$ cat src/rtl/pipe_delay_line_pkg.sv
// Shared types and helpers for the multi-lane tapped delay line.
package delay_pkg;

    // Per-edge action, highest priority first: flush, retune, shift, hold.
    typedef enum logic [1:0] {
        ACT_HOLD,
        ACT_SHIFT,
        ACT_RETUNE,
        ACT_FLUSH
    } act_e;

    function automatic int clamp_tap(input int tap, input int depth);
        if (tap < 1) return 1;
        if (tap > depth) return depth;
        return tap;
    endfunction

endpackage

$ cat src/rtl/pipe_delay_line_stage.sv
// One delay stage: loads data/valid on enable, with an overriding valid clear.
module delay_stage #(
    parameter int W = 16
) (
    input  logic         clk,
    input  logic         rst_n,
    input  logic         load,
    input  logic         clr_valid,
    input  logic         d_valid,
    input  logic [W-1:0] d_data,
    output logic         q_valid,
    output logic [W-1:0] q_data
);

    always_ff @(posedge clk or negedge rst_n) begin
        if (!rst_n) begin
            q_valid <= 1'b0;
            q_data  <= '0;
        end else begin
            if (load) q_data <= d_data;
            if (clr_valid)   q_valid <= 1'b0;
            else if (load)   q_valid <= d_valid;
        end
    end

endmodule

$ cat src/rtl/pipe_delay_line.sv
// N-stage multi-lane delay line with a runtime tap, clock enable and flush.
module pipe_delay_line
    import delay_pkg::*;
#(
    parameter  int WIDTH = 8,
    parameter  int DEPTH = 4,
    parameter  int CH    = 2,
    localparam int TAPW  = $clog2(DEPTH + 1)
) (
    input  logic               clk,
    input  logic               rst_n,
    input  logic               en,
    input  logic               flush,
    input  logic [TAPW-1:0]    tap,
    input  logic               in_valid,
    input  logic [CH*WIDTH-1:0] in_data,
    output logic               out_valid,
    output logic [CH*WIDTH-1:0] out_data,
    output logic [TAPW-1:0]    cur_tap
);

    localparam int DW = CH * WIDTH;

    typedef struct packed {
        logic          valid;
        logic [DW-1:0] data;
    } stage_t;

    logic [TAPW-1:0]         tap_q;
    logic [TAPW-1:0]         tap_new;
    logic                    tap_chg;
    act_e                    act;
    logic [DEPTH:1]          v_q;
    logic [DEPTH:1][DW-1:0]  d_q;
    stage_t                  sel;

    assign tap_new = TAPW'(clamp_tap(int'(tap), DEPTH));
    assign tap_chg = (tap_new != tap_q);

    always_comb begin
        act = ACT_HOLD;
        if (flush)        act = ACT_FLUSH;
        else if (tap_chg) act = ACT_RETUNE;
        else if (en)      act = ACT_SHIFT;
    end

    // A retune is honoured regardless of en so the output never reads a stale tap.
    always_ff @(posedge clk or negedge rst_n) begin
        if (!rst_n)       tap_q <= TAPW'(DEPTH);
        else if (tap_chg) tap_q <= tap_new;
    end

    for (genvar k = 1; k <= DEPTH; k++) begin : g_stage
        logic          d_valid;
        logic [DW-1:0] d_data;
        logic          clr;

        if (k == 1) begin : g_first
            assign d_valid = in_valid;
            assign d_data  = in_data;
        end else begin : g_next
            assign d_valid = v_q[k-1];
            assign d_data  = d_q[k-1];
        end

        // Retune keeps only a freshly captured r[1] so no sample is skipped or repeated.
        assign clr = (act == ACT_FLUSH) ||
                     ((act == ACT_RETUNE) && ((k > 1) || !en));

        delay_stage #(.W(DW)) u_stage (
            .clk       (clk),
            .rst_n     (rst_n),
            .load      (en),
            .clr_valid (clr),
            .d_valid   (d_valid),
            .d_data    (d_data),
            .q_valid   (v_q[k]),
            .q_data    (d_q[k])
        );
    end

    always_comb begin
        sel = '0;
        for (int k = 1; k <= DEPTH; k++) begin
            if (tap_q == TAPW'(k)) sel = '{valid: v_q[k], data: d_q[k]};
        end
    end

    assign out_valid = sel.valid;
    assign out_data  = sel.data;
    assign cur_tap   = tap_q;

endmodule

$ cat config.mk
export PLATFORM = ihp-sg13g2
export DESIGN_NAME = pipe_delay_line
export DESIGN_NICKNAME = d
export VERILOG_FILES = /design/src/rtl/pipe_delay_line_pkg.sv /design/src/rtl/pipe_delay_line_stage.sv /design/src/rtl/pipe_delay_line.sv
export SDC_FILE = /design/constraint.sdc
export NUM_CORES = 1
export LEC_CHECK = 0
export BUFFER_PORTS_ARGS = -buffer_cell sg13g2_buf_2
export CORE_UTILIZATION = 40
export CTS_CLUSTER_SIZE = 6
export DETAILED_ROUTE_END_ITERATION = 7
export PLACE_DENSITY_LB_ADDON = 0.25
export SETUP_SLACK_MARGIN = 0.4
export SLEW_MARGIN = 20
export SYNTH_ARGS = -nofsm -noshare
export SYNTH_HDL_FRONTEND = slang
export SYNTH_SLANG_ARGS = --single-unit
$ cat constraint.sdc
create_clock -name clk -period 2.3 [get_ports clk]
set_clock_uncertainty 0.15 [all_clocks]
set_input_delay 0.115 -clock clk [delete_from_list [all_inputs] [get_ports clk]]
set_output_delay 0.115 -clock clk [all_outputs]
set_load 0.05 [all_outputs]
# Word-level counts from Yosys, hierarchy flattened
# Cells that the tools add are included.
[totals]
ff_bits = 71
latchBits = 0
mem_bits_rw = 0
rom_bits = 0
inputBits = 24
out_inout_bits = 20
elab_cells = 46
n_memories = 0
[classes]
add_sub_neg = 0
multipliers = 0
div_mod_pow = 0
magnitude_cmp = 2
n_eq_ne = 7
shift = 0
muxes = 22
bitwise = 0
n_reduce_logical = 6
[op_table]
columns = ["op", "count"]
rows = [
  ["$mux W17", 4],
  ["$mux W1", 13],
  ["$mux W3", 3],
  ["$eq A3 B2 Y1 const B", 2],
  ["$eq A2 B2 Y1 const B", 2],
  ["$mux W2", 2],
  ["$reduce_bool A2 Y1", 2],
  ["$eq A3 B1 Y1 const B", 1],
  ["$eq A3 B3 Y1 const B", 1],
  ["$gt A3 B3 Y1 const B", 1],
  ["$lt A3 B1 Y1 const B", 1],
  ["$ne A3 B3 Y1", 1],
  ["$logic_or A1 B1 Y1", 2],
  ["$logic_and A1 B1 Y1", 1],
  ["$logic_not A1 Y1", 1],
]

# Depth between registers and ports, before layout
# Gate-level depths: netlist (run 1).
[depth]
ltp_word = 12
ltp_mapped = 5
depth_no_buf = 4

# By module
# From an unflattened synthesis (run 1), not the netlist that was laid out.
[unflattened]
hier_cells = 247
area_unflattened_um2 = 6217.3
[modules_own_cells]
columns = ["module", "instances", "cells_per_inst", "area_each_um2", "seq_area_each_um2"]
rows = [
  ["delay_stage", 4, 38, 1251.9, 832.8],
  ["pipe_delay_line", 1, 95, 1209.6, 147.0],
]

# Worst setup path before layout (run 1)
# OpenSTA, ideal clock, no wires.
[synth_timing]
path_kind = "register -> output"
from = "register tap_q[1], in the netlist cur_tap[1]"
to = "output port out_data[0]"
arrival_ns = 1.192
required_ns = 2.035
slack_ns = 0.843
path_stages_with_launch = 5
n_path_buf = 1
path_cell_list = "dfrbpq_1 > buf_16 > nor2b_1 > a22oi_1 > o21ai_1"
[synth_between]
elab_chain_cells = 5
word_cells_on_any_way = 8
classes_between = "eq/ne: 4; mux: 4"
[synth_lines]
columns = ["element", "line", "rtl"]
rows = [
  ["start: declaration", "pipe_delay_line.sv:29", "logic [TAPW-1:0] tap_q;"],
  ["start signal: assignment", "pipe_delay_line.sv:49", "if (!rst_n) tap_q <= TAPW'(DEPTH);"],
  ["start signal: assignment", "pipe_delay_line.sv:50", "else if (tap_chg) tap_q <= tap_new;"],
  ["$eq A3 B1 Y1", "pipe_delay_line.sv:85", "if (tap_q == TAPW'(k)) sel = '{valid: v_q[k], data: d_q[k]};"],
  ["$mux W17 (3 in series)", "pipe_delay_line.sv:85", ""],
  ["$mux W17 (*)", "pipe_delay_line.sv:85", ""],
  ["end: declaration", "pipe_delay_line.sv:18", "output logic [CH*WIDTH-1:0] out_data,"],
]
# Mark *: on every way between the ends. The rest lies on a longest branch, timed or not.

# Worst setup path after layout (run 1)
[layout_timing]
from = "register tap_q[0], in the netlist cur_tap[0]"
to = "output port out_data[14]"
# The elaborated chain is that of the path after synthesis.

==> results of run 1 <==
critical path, delay by kind of cell, from the launching register on:
| family | cells | cell delay [ps] |
|---|---|---|
| compound gates | 2 | 180 |
| mux | 1 | 190 |
| flops | 1 | 290 |
| buf+inv | 3 | 500 |
layout make-up:
class	instances	area share, %
clock buffer	17	5.396
clock inverter	9	0.6745
inverter	3	0.2498
multi-input combinational	157	30.68
sequential	71	47.89
timing repair buffer	105	15.11
stage by stage:
stage / hold WS, ps / instances / power [mW]
floorplan: 17.78 / 246 / 2.245
global placement: 127.5 / 306 / 2.356
detailed placement: 129.2 / 306 / 2.361
CTS: 68.29 / 360 / 3.274
global route: 80.27 / 362 / 3.371
finish: 71.69 / 362 / 3.247
per-layer routing:
layer / vias to the layer above / part of all wire (%)
Metal1: 1171 / -
Metal2: 1011 / 54
Metal3: 34 / 43
Metal4: 0 / 2.6
Metal5: - / 0
synth_stat cells (all sizes together):
master   n  area, um^2
and2     3       27.22
a22oi   18       195.3
nand2b   1       9.072
nand2   18       137.9
nor2     3       21.77
o21ai   18       163.3
xnor2    1       14.52
nor3     2       25.40
or3      1       12.70
mux2    84        1524
nor2b    5       45.36
a21oi    1       9.072
buf     15       214.1
nand3b   1       12.70
nor4     1       21.77
inv      3       18.14
dfrbpq  71        3478
timing repair:
item	CTS	global route
endpoints found under the setup margin	1	12
hold buffers	28	0
resized for setup	1	3
pin swaps	0	1
setup buffers	0	2
hold endpoints to repair	28	0
logic make-up after synthesis:
kind of cell | count (synthesis) | share of synthesized area, %
XOR/XNOR | 1 | 0.2448
AND/OR/NAND/NOR | 35 | 5.293
AO/OA/AOI/OAI | 37 | 6.199
multiplexers | 84 | 25.70
buffers and inverters | 18 | 3.916
flip-flops | 71 | 58.65
sequential cells by signal, indices dropped and copies added, names as in the netlist:
signal and flops:
g_stage.u_stage.q_valid 4, g_stage.u_stage.q_data 64, cur_tap 3
power groups by stage:
stage	Combinational [mW]	Sequential (mW)	Clock [mW]
floorplan	0.284	1.96	0
global placement	0.371	1.99	0
detailed placement	0.373	1.99	0
CTS	0.406	1.97	0.895
global route	0.436	1.99	0.941
finish	0.403	1.97	0.873
final timing paths:
path | to | cells after the start | start
worst max-delay path | out_data[14] | 6 | cur_tap[0]
worst min-delay path | g_stage[3].u_stage.q_data[14] | 3 | en
max in group asynchronous | g_stage[1].u_stage.q_data[4] | 4 | rst_n
worst max register to register | g_stage[1].u_stage.q_valid | 5 | cur_tap[0]
worst min register to register | g_stage[4].u_stage.q_data[1] | 1 | g_stage[4].u_stage.q_data[1]
min in group asynchronous | g_stage[1].u_stage.q_data[9] | 2 | rst_n
==> summary.md, run 1 <==
| Metric | Value |
|---|---|
| Status | `finished, violations left` |
| Failing checks | `max-fanout violations` |
| Fin area | `7263 um^2` |
| RSZ-0062 raised after global routing | `no` |
| Pint | `2.639 mW` |
| WL/cell | `27.30 um` |
| TAP cells | `0` |
| Min Tclk post-route | `1774 ps` |
| Post-layout util | `51.04%` |
| Setup ws final | `525.9 ps` |
| Clk root buf | `buf_4` |
| Avg Inst Size Synth | `24.11 um^2` |
| CTS tree | `built` |
| Worst relative slew slack | `90.85%` |
| Metal3 usage | `9.315%` |
| Combinational power share | `12.4%` |
| Final Cycle Share | `77.13%` |
| Initial Util | `41.68%` |
| Metal4 wire len | `260 um` |
| Crit-path cells | `buf_2 -> buf_1 -> mux2_1 -> a22oi_1 -> o21ai_1 -> buf_2` |
| Core Area | `14230 um^2` |
| Syn Nets | `270` |
| Most common cell after layout, fill and taps aside | `mux2_1` |
| Hold Fails Final Rpt | `0` |
| Synth Cell Area | `5931 um^2` |
| Die Y-Extent | `156.8 um` |
| Max Slew Vio Count | `0` |
| Placement Setup Slack | `756.7 ps` |
| Warning count from the yosys run | `1` |
| Routed wl Metal3 | `4267 um` |
| Ports | `44` |
| Metal2 WL | `5354 um` |
| P&R area growth vs syn | `22.45%` |
| Worst EP arrival | `1510 ps` |
| Via-to-Cell Ratio | `6.122` |
| Switching power of the nets | `607.0 uW` |
| 1st-iter DRT viols | `136` |
| Total number of vias | `2216` |
| Number of buffers inserted by port buffering | `43` |
| CP max FO | `8` |
| Hold Path Class | `input port to flop` |
| Reg clk slew, reported paths | `30 ps` |
| Clk network pwr share | `26.9%` |
| Sw Ratio | `18.70%` |
| Post-synth cell types | `24` |
| Register bit total from synthesis | `71` |
| Startpoint types | `flop` |
| Dpl cell area | `6340 um^2` |
| Routed wire length | `9883 um` |
| Multi-input logic area | `2228 um^2` |
| Number of global-route vias before repair | `2481` |
| ANT nets after route | `0` |
| DIE AREA | `24580 um^2` |
| Share of post-route cells with drive strength above 1 | `19.06%` |
| Peak Freq | `0.5637 GHz` |
| Storage cell area | `3478 um^2` |
| Static Leak | `488.3 nW` |
| CP max stage delay | `290 ps` |
| R2R setup slack | `760 ps` |
| Sink Count | `71` |
| GR Layer Usage Metal4 | `0.1113%` |
| Sequential share of power | `60.7%` |
| Sequential fraction of the synthesis area | `58.65%` |
| Setup-failing EPs final | `0` |
| Largest net degree at the start of global routing | `17` |
| CP most frequent cell | `buf_2` |
| Crit path capture type | `primary output` |
| Final nets | `379` |
| GRT Metal2 Usage | `14.50%` |
| CP max stage cell | `dfrbpq_1` |
| Max Cap Viol | `0` |
| Setup TNS | `0 ps` |
| Most used routing layer | `Metal2` |
| Initial antenna violation count | `0` |
| Cells after Synth | `246` |
| CTS H-tree lvls | `4` |
| Clock buffer count from CTS | `17` |
| Die X | `156.8 um` |
| Least-Margin Pin Slew | `229.6 ps` |
| Residual DRC count | `0` |
| Crit path kind | `flop to primary output` |
| Ant. Diodes | `0` |
| Req. time, crit path | `2040 ps` |
| Row count | `31` |
| Pwr/cell area | `447.0 nW/um^2` |
| VDD IR-drop max | `4436 uV` |
| Congestion Overflow GR | `0` |
| Clk Latency, worst-skew pair | `330 ps` |
| Fillers | `789` |
| Post-detail-place hpwl | `7135 um` |
| Pins over their fanout limit | `1` |
| Total track usage | `5.841%` |
| Longest Clk Path Bufs | `2` |
| First-pass GRT wire length | `16080 um` |
| Most frequent cells in the layout | `mux2_1 (84), dfrbpq_1 (71), buf_2 (45), buf_1 (32), dlygate4sd3_1 (28)` |
| GPL Wtd Cong | `0.4760` |
| DR pass1 iterations | `4` |
Note: power is estimated with default switching activity, not from simulation.
==> run 2: changes to the inputs <==
--- a/config.mk
+++ b/config.mk
@@ -5,6 +5,7 @@
 export SDC_FILE = /design/constraint.sdc
 export NUM_CORES = 1
 export LEC_CHECK = 0
+export ABC_AREA = 1
 export BUFFER_PORTS_ARGS = -buffer_cell sg13g2_buf_2
 export CORE_UTILIZATION = 40
 export CTS_CLUSTER_SIZE = 6
==> constraint.sdc (replaced) <==
create_clock -name clk -period 1.7 [get_ports clk]
set_clock_uncertainty 0.15 [all_clocks]
set_input_delay 0.085 -clock clk [delete_from_list [all_inputs] [get_ports clk]]
set_output_delay 0.085 -clock clk [all_outputs]
set_load 0.05 [all_outputs]
==> run 2 against run 1 <==
The flow still finishes with violations (max-fanout violations). Cell area is 6.0% higher. Global-route usage increased by 0.51 points. Worst setup slack got worse by 210 ps. Wire length up 5.2%. Cell count grew 19%. Synthesized cell count increased by 18%. Clock power rose by 35%. Clock-buffer cell count stayed put. Via count up 12%. Power rose by 32%. Largest power group unchanged.
==> summary.md, run 2 <==
| Metric | Value |
|---|---|
| Post-detail-place hpwl | `7265 um (was 7135 um)` |
| Cells after Synth | `290 (was 246)` |
| Reg clk slew, reported paths | `30 ps (about the same)` |
| VDD IR-drop max | `10930 uV (was 4436 uV)` |
| Core Area | `13890 um^2 (was 14230 um^2)` |
| Clk Latency, worst-skew pair | `330 ps (about the same)` |
| Warning count from the yosys run | `1 (unchanged)` |
| Switching power of the nets | `808.8 uW (was 607.0 uW)` |
| Sink Count | `71 (unchanged)` |
| Via-to-Cell Ratio | `5.809 (was 6.122)` |
| Longest Clk Path Bufs | `2 (unchanged)` |
| Sw Ratio | `18.90% (was 18.70%)` |
| Clk network pwr share | `27.7% (was 26.9%)` |
| 1st-iter DRT viols | `117 (was 136)` |
| Routed wire length | `10400 um (was 9883 um)` |
| Main area contributors after synthesis | `dfrbpq_1 (61%), mux2_1 (9.6%), a22oi_1 (6.5%), nand2_1 (6.0%), a21oi_1 (3.4%) (was dfrbpq_1 (59%), mux2_1 (26%), a22oi_1 (3.3%), o21ai_1 (2.8%), nand2_1 (2.0%))` |
| Startpoint types | `flop (unchanged)` |
| Pint | `3.471 mW (was 2.639 mW)` |
| Dpl cell area | `6171 um^2 (was 6340 um^2)` |
| Least-Margin Pin Slew | `247.7 ps (was 229.6 ps)` |
| CTS H-tree lvls | `4 (unchanged)` |
| Static Leak | `457.4 nW (was 488.3 nW)` |
| CP max stage cell | `dfrbpq_2 (was dfrbpq_1)` |
| Largest net degree at the start of global routing | `17 (unchanged)` |
| Ant. Diodes | `0 (unchanged)` |
| CP most frequent cell | `nand2_2 (was buf_2)` |
| Largest register FFs | `64 (unchanged)` |
| Power, Total | `4.280 mW (was 3.247 mW)` |
| Most frequent cells in the layout | `dfrbpq_1 (68), buf_8 (40), buf_1 (38), a22oi_1 (34), dlygate4sd3_1 (33) (was mux2_1 (84), dfrbpq_1 (71), buf_2 (45), buf_1 (32), dlygate4sd3_1 (28))` |
| Initial Util | `40.89% (was 41.68%)` |
| Largest area contributor in the netlist | `dfrbpq_1 (unchanged)` |
| Post-layout util | `55.43% (was 51.04%)` |
| Total track usage | `6.351% (was 5.841%)` |
| Crit path capture type | `primary output (unchanged)` |
| Worst relative slew slack | `90.12% (was 90.85%)` |
| RSZ-0062 raised after global routing | `yes (was no)` |
| Pwr/cell area | `555.9 nW/um^2 (was 447.0 nW/um^2)` |
| Min Tclk post-route | `1387 ps` |
| TAP cells | `0 (unchanged)` |
| Failing checks | `max-fanout violations (unchanged)` |
| ANT nets after route | `0 (unchanged)` |
| Row count | `31 (unchanged)` |
| Most common cell after layout, fill and taps aside | `dfrbpq_1 (was mux2_1)` |
| Register bit total from synthesis | `71 (unchanged)` |
| CTS tree | `built (unchanged)` |
| Pins over their fanout limit | `1 (unchanged)` |
| Clock buffer count from CTS | `17 (unchanged)` |
| Max Slew Vio Count | `0 (unchanged)` |
| Most frequently used flop master after synthesis | `dfrbpq_1 (unchanged)` |
| Final nets | `446 (was 379)` |
| Share of post-route cells with drive strength above 1 | `24.01% (was 19.06%)` |
| Combinational power share | `12.8% (was 12.4%)` |
| Req. time, crit path | `1460 ps (was 2040 ps)` |
| P&R area growth vs syn | `35.55% (was 22.45%)` |
| First-pass GRT wire length | `16700 um (was 16080 um)` |
| CP max FO | `4 (was 8)` |
| Synth top area share | `61.24% (was 58.65%)` |
| DIE AREA | `23770 um^2 (was 24580 um^2)` |
| Clk root buf | `buf_4 (unchanged)` |
| Ports | `44 (unchanged)` |
| DR pass1 iterations | `4 (unchanged)` |
| Die Y-Extent | `154.2 um (was 156.8 um)` |
| Die X | `154.2 um (was 156.8 um)` |
| Peak Freq | `0.7210 GHz` |
| Fin area | `7700 um^2 (was 7263 um^2)` |
| Metal4 wire len | `185 um (was 260 um)` |
| Hold Path Class | `input port to flop (unchanged)` |
| Post-synth cell types | `20 (was 24)` |
| Syn Nets | `314 (was 270)` |
| Routed wl Metal3 | `4525 um (was 4267 um)` |
| Sequential share of power | `59.6% (was 60.7%)` |
| Worst EP arrival | `1150 ps (was 1510 ps)` |
| Status | `finished, violations left (unchanged)` |
| Total number of vias | `2492 (was 2216)` |
| Max Cap Viol | `0 (unchanged)` |
| Initial antenna violation count | `0 (unchanged)` |
| WL/cell | `24.24 um (was 27.30 um)` |
| Residual DRC count | `0 (unchanged)` |
| Synth Cell Area | `5681 um^2 (was 5931 um^2)` |
| Crit path kind | `flop to primary output (unchanged)` |
| Avg Inst Size Synth | `19.59 um^2 (was 24.11 um^2)` |
| CP max stage delay | `210 ps (was 290 ps)` |
| Number of global-route vias before repair | `2676 (was 2481)` |
| GPL Wtd Cong | `0.4803 (was 0.4760)` |
| Crit-path cells | `nand2_2 -> nor2_2 -> buf_2 -> a22oi_1 -> nand2_2 -> buf_8 (was buf_2 -> buf_1 -> mux2_1 -> a22oi_1 -> o21ai_1 -> buf_2)` |
| Commonest cells in the netlist | `dfrbpq_1 (71), nand2_1 (47), a22oi_1 (34) (was mux2_1 (84), dfrbpq_1 (71), a22oi_1 (18), o21ai_1 (18), nand2_1 (16))` |
| Number of buffers inserted by port buffering | `43 (unchanged)` |
| DR top layer | `Metal4 (unchanged)` |
| Setup TNS | `0 ps (unchanged)` |
| Final Cycle Share | `81.59%` |
| Hold Fails Final Rpt | `0 (unchanged)` |
| Congestion Overflow GR | `0 (unchanged)` |
| Metal2 WL | `5690 um (was 5354 um)` |
| Setup-failing EPs final | `0 (unchanged)` |
| Count leader, synth | `dfrbpq_1 (was mux2_1)` |
| Top reg by flops | `g_stage.u_stage.q_data (unchanged)` |
| Sequential fraction of the synthesis area | `61.24% (was 58.65%)` |
==> run 2: cell type report <==
class / instances / area [um^2]
multi-input cells: 178 / 1929
inverters: 25 / 147.0
flip-flops and latches: 71 / 3484
clock buffers: 17 / 391.9
clock inverters: 9 / 48.99
repair buffers: 129 / 1700
fillers: 714 / 6193
==> run 2: power groups by stage <==
stage	Sequential [mW]	Combinational [mW]	Clock, mW
2_1_floorplan	2.54	0.269	0
6_report	2.55	0.547	1.18
5_1_grt	2.57	0.591	1.29
3_5_place_dp	2.57	0.396	0
4_1_cts	2.55	0.539	1.21
3_3_place_gp	2.57	0.389	0
==> run 2: worst paths after layout <==
path,from,to,slack (ps),cells past startpoint
min in group asynchronous,rst_n,g_stage[4].u_stage.q_data[11],220,2
hold reg to reg,g_stage[1].u_stage.q_data[5],g_stage[2].u_stage.q_data[5],150,2
setup / recovery,cur_tap[1],out_data[0],310,6
setup reg to reg,cur_tap[1],g_stage[1].u_stage.q_valid,420,6
hold / removal,en,g_stage[2].u_stage.q_data[6],20,4
max in group asynchronous,rst_n,g_stage[1].u_stage.q_data[4],680,4
==> run 2: what timing repair did <==
action                                  4_1_cts  5_1_grt
pin swaps                                    20       13
setup buffers                                12        2
gates resized for setup                      65       12
endpoints found under the setup margin       17       18
hold buffers                                 33        0
endpoints found under the hold margin        29        0
==> run 2: worst max-delay path: cells and delay by family, from the launching register on <==
family / cells / cell delay [ps]
AND/OR/NAND/NOR: 3 / 290
buffers and inverters: 2 / 230
flip-flops: 1 / 210
AO/OA/AOI/OAI: 1 / 80
==> run 2: cells by family after synthesis <==
family,count (synthesis),share of synthesized area [%]
xor+xnor,1,0.2556
mux,30,9.584
simple gates,75,10.29
buf+inv,41,6.070
flops,71,61.24
compound gates,72,12.56
==> run 2: metrics by stage <==
step | instances | hold WS (ps) | worst slack, ps
2_1_floorplan | 290 | 19.91 | 434.1
3_3_place_gp | 356 | 110.9 | 417.3
3_5_place_dp | 356 | 109.5 | 388.1
4_1_cts | 427 | 9.343 | 295.4
5_1_grt | 429 | 24.71 | 232.5
6_report | 429 | 18.48 | 313.0
==> run 2: layer usage <==
metal,track usage [%],up-vias
Metal5,0,-
Metal3,10.04,34
Metal1,-,1334
Metal4,0,0
Metal2,16.07,1124
==> run 3: changes to the inputs <==
==> constraint.sdc (replaced) <==
create_clock -name clk -period 1.39 [get_ports clk]
set_clock_uncertainty 0.15 [all_clocks]
set_input_delay 0.0695 -clock clk [delete_from_list [all_inputs] [get_ports clk]]
set_output_delay 0.0695 -clock clk [all_outputs]
set_load 0.05 [all_outputs]
==> run 3 against run 2 <==
Non-clock buffer count is 2 higher. Global-route usage is 0.055 points lower. The flow finishes with violations (negative hold slack, max-fanout violations, negative setup slack). Wire length is 0.15% higher. Critical endpoint is now out_data[13].
==> summary.md, run 3 (synthesis gave the netlist of run 2 again) <==
| Metric | Value |
|---|---|
| Status | `finished, violations left (unchanged)` |
| Failing checks | `negative hold slack, max-fanout violations, negative setup slack (was max-fanout violations)` |
| Reg-to-Reg Start | `cur_tap[1] (unchanged)` |
| Initial Util | `40.89% (unchanged)` |
| CTS tree | `built (unchanged)` |
| Clk Latency, worst-skew pair | `330 ps (about the same)` |
| CTS H-tree lvls | `4 (unchanged)` |
| TAP cells | `0 (unchanged)` |
| Setup ws final | `-5.349 ps (was 313.0 ps)` |
| Number of buffers inserted by port buffering | `43 (unchanged)` |
| Die X | `154.2 um (unchanged)` |
| Setup-failing EPs final | `1 (was 0)` |
| Final nets | `448 (was 446)` |
| Static Leak | `452.2 nW (was 457.4 nW)` |
| Clk root buf | `buf_4 (unchanged)` |
| First-pass GRT wire length | `16850 um (was 16700 um)` |
| Start point of the critical path | `cur_tap[1] (unchanged)` |
| Peak Freq | `0.7167 GHz` |
| Max Cap Viol | `0 (unchanged)` |
| DR pass1 iterations | `4 (unchanged)` |
| Crit path kind | `flop to primary output (unchanged)` |
| Placement Setup Slack | `195.2 ps (was 388.1 ps)` |
| Worst EP arrival | `1180 ps (was 1150 ps)` |
| Ant. Diodes | `0 (unchanged)` |
| Worst relative slew slack | `90.28% (was 90.12%)` |
| Pwr/cell area | `671.6 nW/um^2 (was 555.9 nW/um^2)` |
| Reg clk slew, reported paths | `30 ps (about the same)` |
| GPL Wtd Cong | `0.4885 (was 0.4803)` |
| Clock buffer count from CTS | `17 (unchanged)` |
| Die Y-Extent | `154.2 um (unchanged)` |
| Core Area | `13890 um^2 (unchanged)` |
| DIE AREA | `23770 um^2 (unchanged)` |
| Routed wire length | `10420 um (was 10400 um)` |
| Longest Clk Path Bufs | `2 (unchanged)` |
| Fillers | `723 (was 714)` |
| Req. time, crit path | `1170 ps (was 1460 ps)` |
| ANT nets after route | `0 (unchanged)` |
| RSZ-0062 raised after global routing | `yes (unchanged)` |
| Non-Filler Instances | `431 (was 429)` |
| Hold Path Class | `input port to flop (unchanged)` |
| Top reg by flops | `g_stage.u_stage.q_data (unchanged)` |
| Start point of the worst hold path | `en (unchanged)` |
| Residual DRC count | `0 (unchanged)` |
| CP max FO | `4 (unchanged)` |
| Pins over their fanout limit | `1 (unchanged)` |
| VDD IR-drop max | `4249 uV (was 10930 uV)` |
| Startpoint types | `flop (unchanged)` |
| Largest register FFs | `64 (unchanged)` |
| Total number of vias | `2444 (was 2492)` |
| Hold WS | `-5.609 ps (was 18.48 ps)` |
| Sink Count | `71 (unchanged)` |
| Congestion Overflow GR | `0 (unchanged)` |
| Crit path capture type | `primary output (unchanged)` |
| Min Tclk post-route | `1395 ps` |
| Post-layout util | `56.34% (was 55.43%)` |
| Ports | `44 (unchanged)` |
| Total track usage | `6.297% (was 6.351%)` |
| P&R area growth vs syn | `37.78% (was 35.55%)` |
| # placed instances | `363 (was 356)` |
| 1st-iter DRT viols | `108 (was 117)` |
| Initial antenna violation count | `0 (unchanged)` |
| WL/cell | `24.17 um (was 24.24 um)` |
| Row count | `31 (unchanged)` |
| Share of post-route cells with drive strength above 1 | `25.75% (was 24.01%)` |
| Hold Fails Final Rpt | `1 (was 0)` |
| Most frequent cells in the layout | `dfrbpq_1 (68), buf_8 (48), buf_1 (38), a22oi_1 (34), inv_1 (32) (was dfrbpq_1 (68), buf_8 (40), buf_1 (38), a22oi_1 (34), dlygate4sd3_1 (33))` |
| Max Slew Vio Count | `0 (unchanged)` |
| Least-Margin Pin Slew | `243.6 ps (was 247.7 ps)` |
| Largest net degree at the start of global routing | `17 (unchanged)` |
| Setup TNS | `-5.349 ps (was 0 ps)` |
| Via-to-Cell Ratio | `5.671 (was 5.809)` |
| Final Cycle Share | `100.4%` |
| Most common cell after layout, fill and taps aside | `dfrbpq_1 (unchanged)` |
| Number of global-route vias before repair | `2627 (was 2676)` |
| Post-detail-place hpwl | `7315 um (was 7265 um)` |
run 3: cell type report:
type	instances	area [um^2]	area share, %
flip-flops and latches	71	3484	44.51
multi-input cells	178	1929	24.64
repair buffers	131	1827	23.34
clock buffers	17	391.9	5.007
inverters	25	147.0	1.878
clock inverters	9	48.99	0.6259
run 3: report_power, final:
part,switching [mW],internal (mW)
registers,0.0998,3.01
clock network,0.564,0.886
logic,0.327,0.366
total,0.991,4.27
run 3: what timing repair did:
action                                  4_1_cts  5_1_grt
setup buffers                                11        3
endpoints found under the setup margin       17       42
resized for setup                            60       13
endpoints found under the hold margin        42        1
pin swaps                                    16       11
hold buffers                                 26        2
run 3: per-stage QoR:
step,instance area [um^2],total power [mW]
final,7827,5.257
after global routing,7827,5.441
after CTS,7680,5.261
after detailed placement,6321,3.642
after global placement,6307,3.629
after floorplan,5752,3.456
run 3: worst max-delay path, cell delays in order (launching register included):
cell	delay (ps)
dfrbpq_2	200
buf_1	80
nor3_2	140
buf_1	130
buf_8	90
a22oi_1	60
nand2_2	60
buf_8	90
run 3: routing by layer:
metal,share of wire [%],wire (um),up-vias,global-route usage (%)
Metal2,57,5889,1090,16.44
Metal3,43,4450,18,9.567
Metal5,0,0,-,0
Metal4,0.73,76,0,0
Metal1,-,-,1336,-
run 3: worst paths after layout:
path / to / slack (ps) / depth (start not counted)
setup / recovery: out_data[13] / -5 / 7
max in group asynchronous: g_stage[1].u_stage.q_data[1] / 490 / 4
hold reg to reg: g_stage[2].u_stage.q_data[6] / 150 / 2
hold / removal: g_stage[3].u_stage.q_data[1] / -6 / 5
setup reg to reg: g_stage[4].u_stage.q_valid / 290 / 6
min in group asynchronous: g_stage[2].u_stage.q_data[13] / 200 / 2
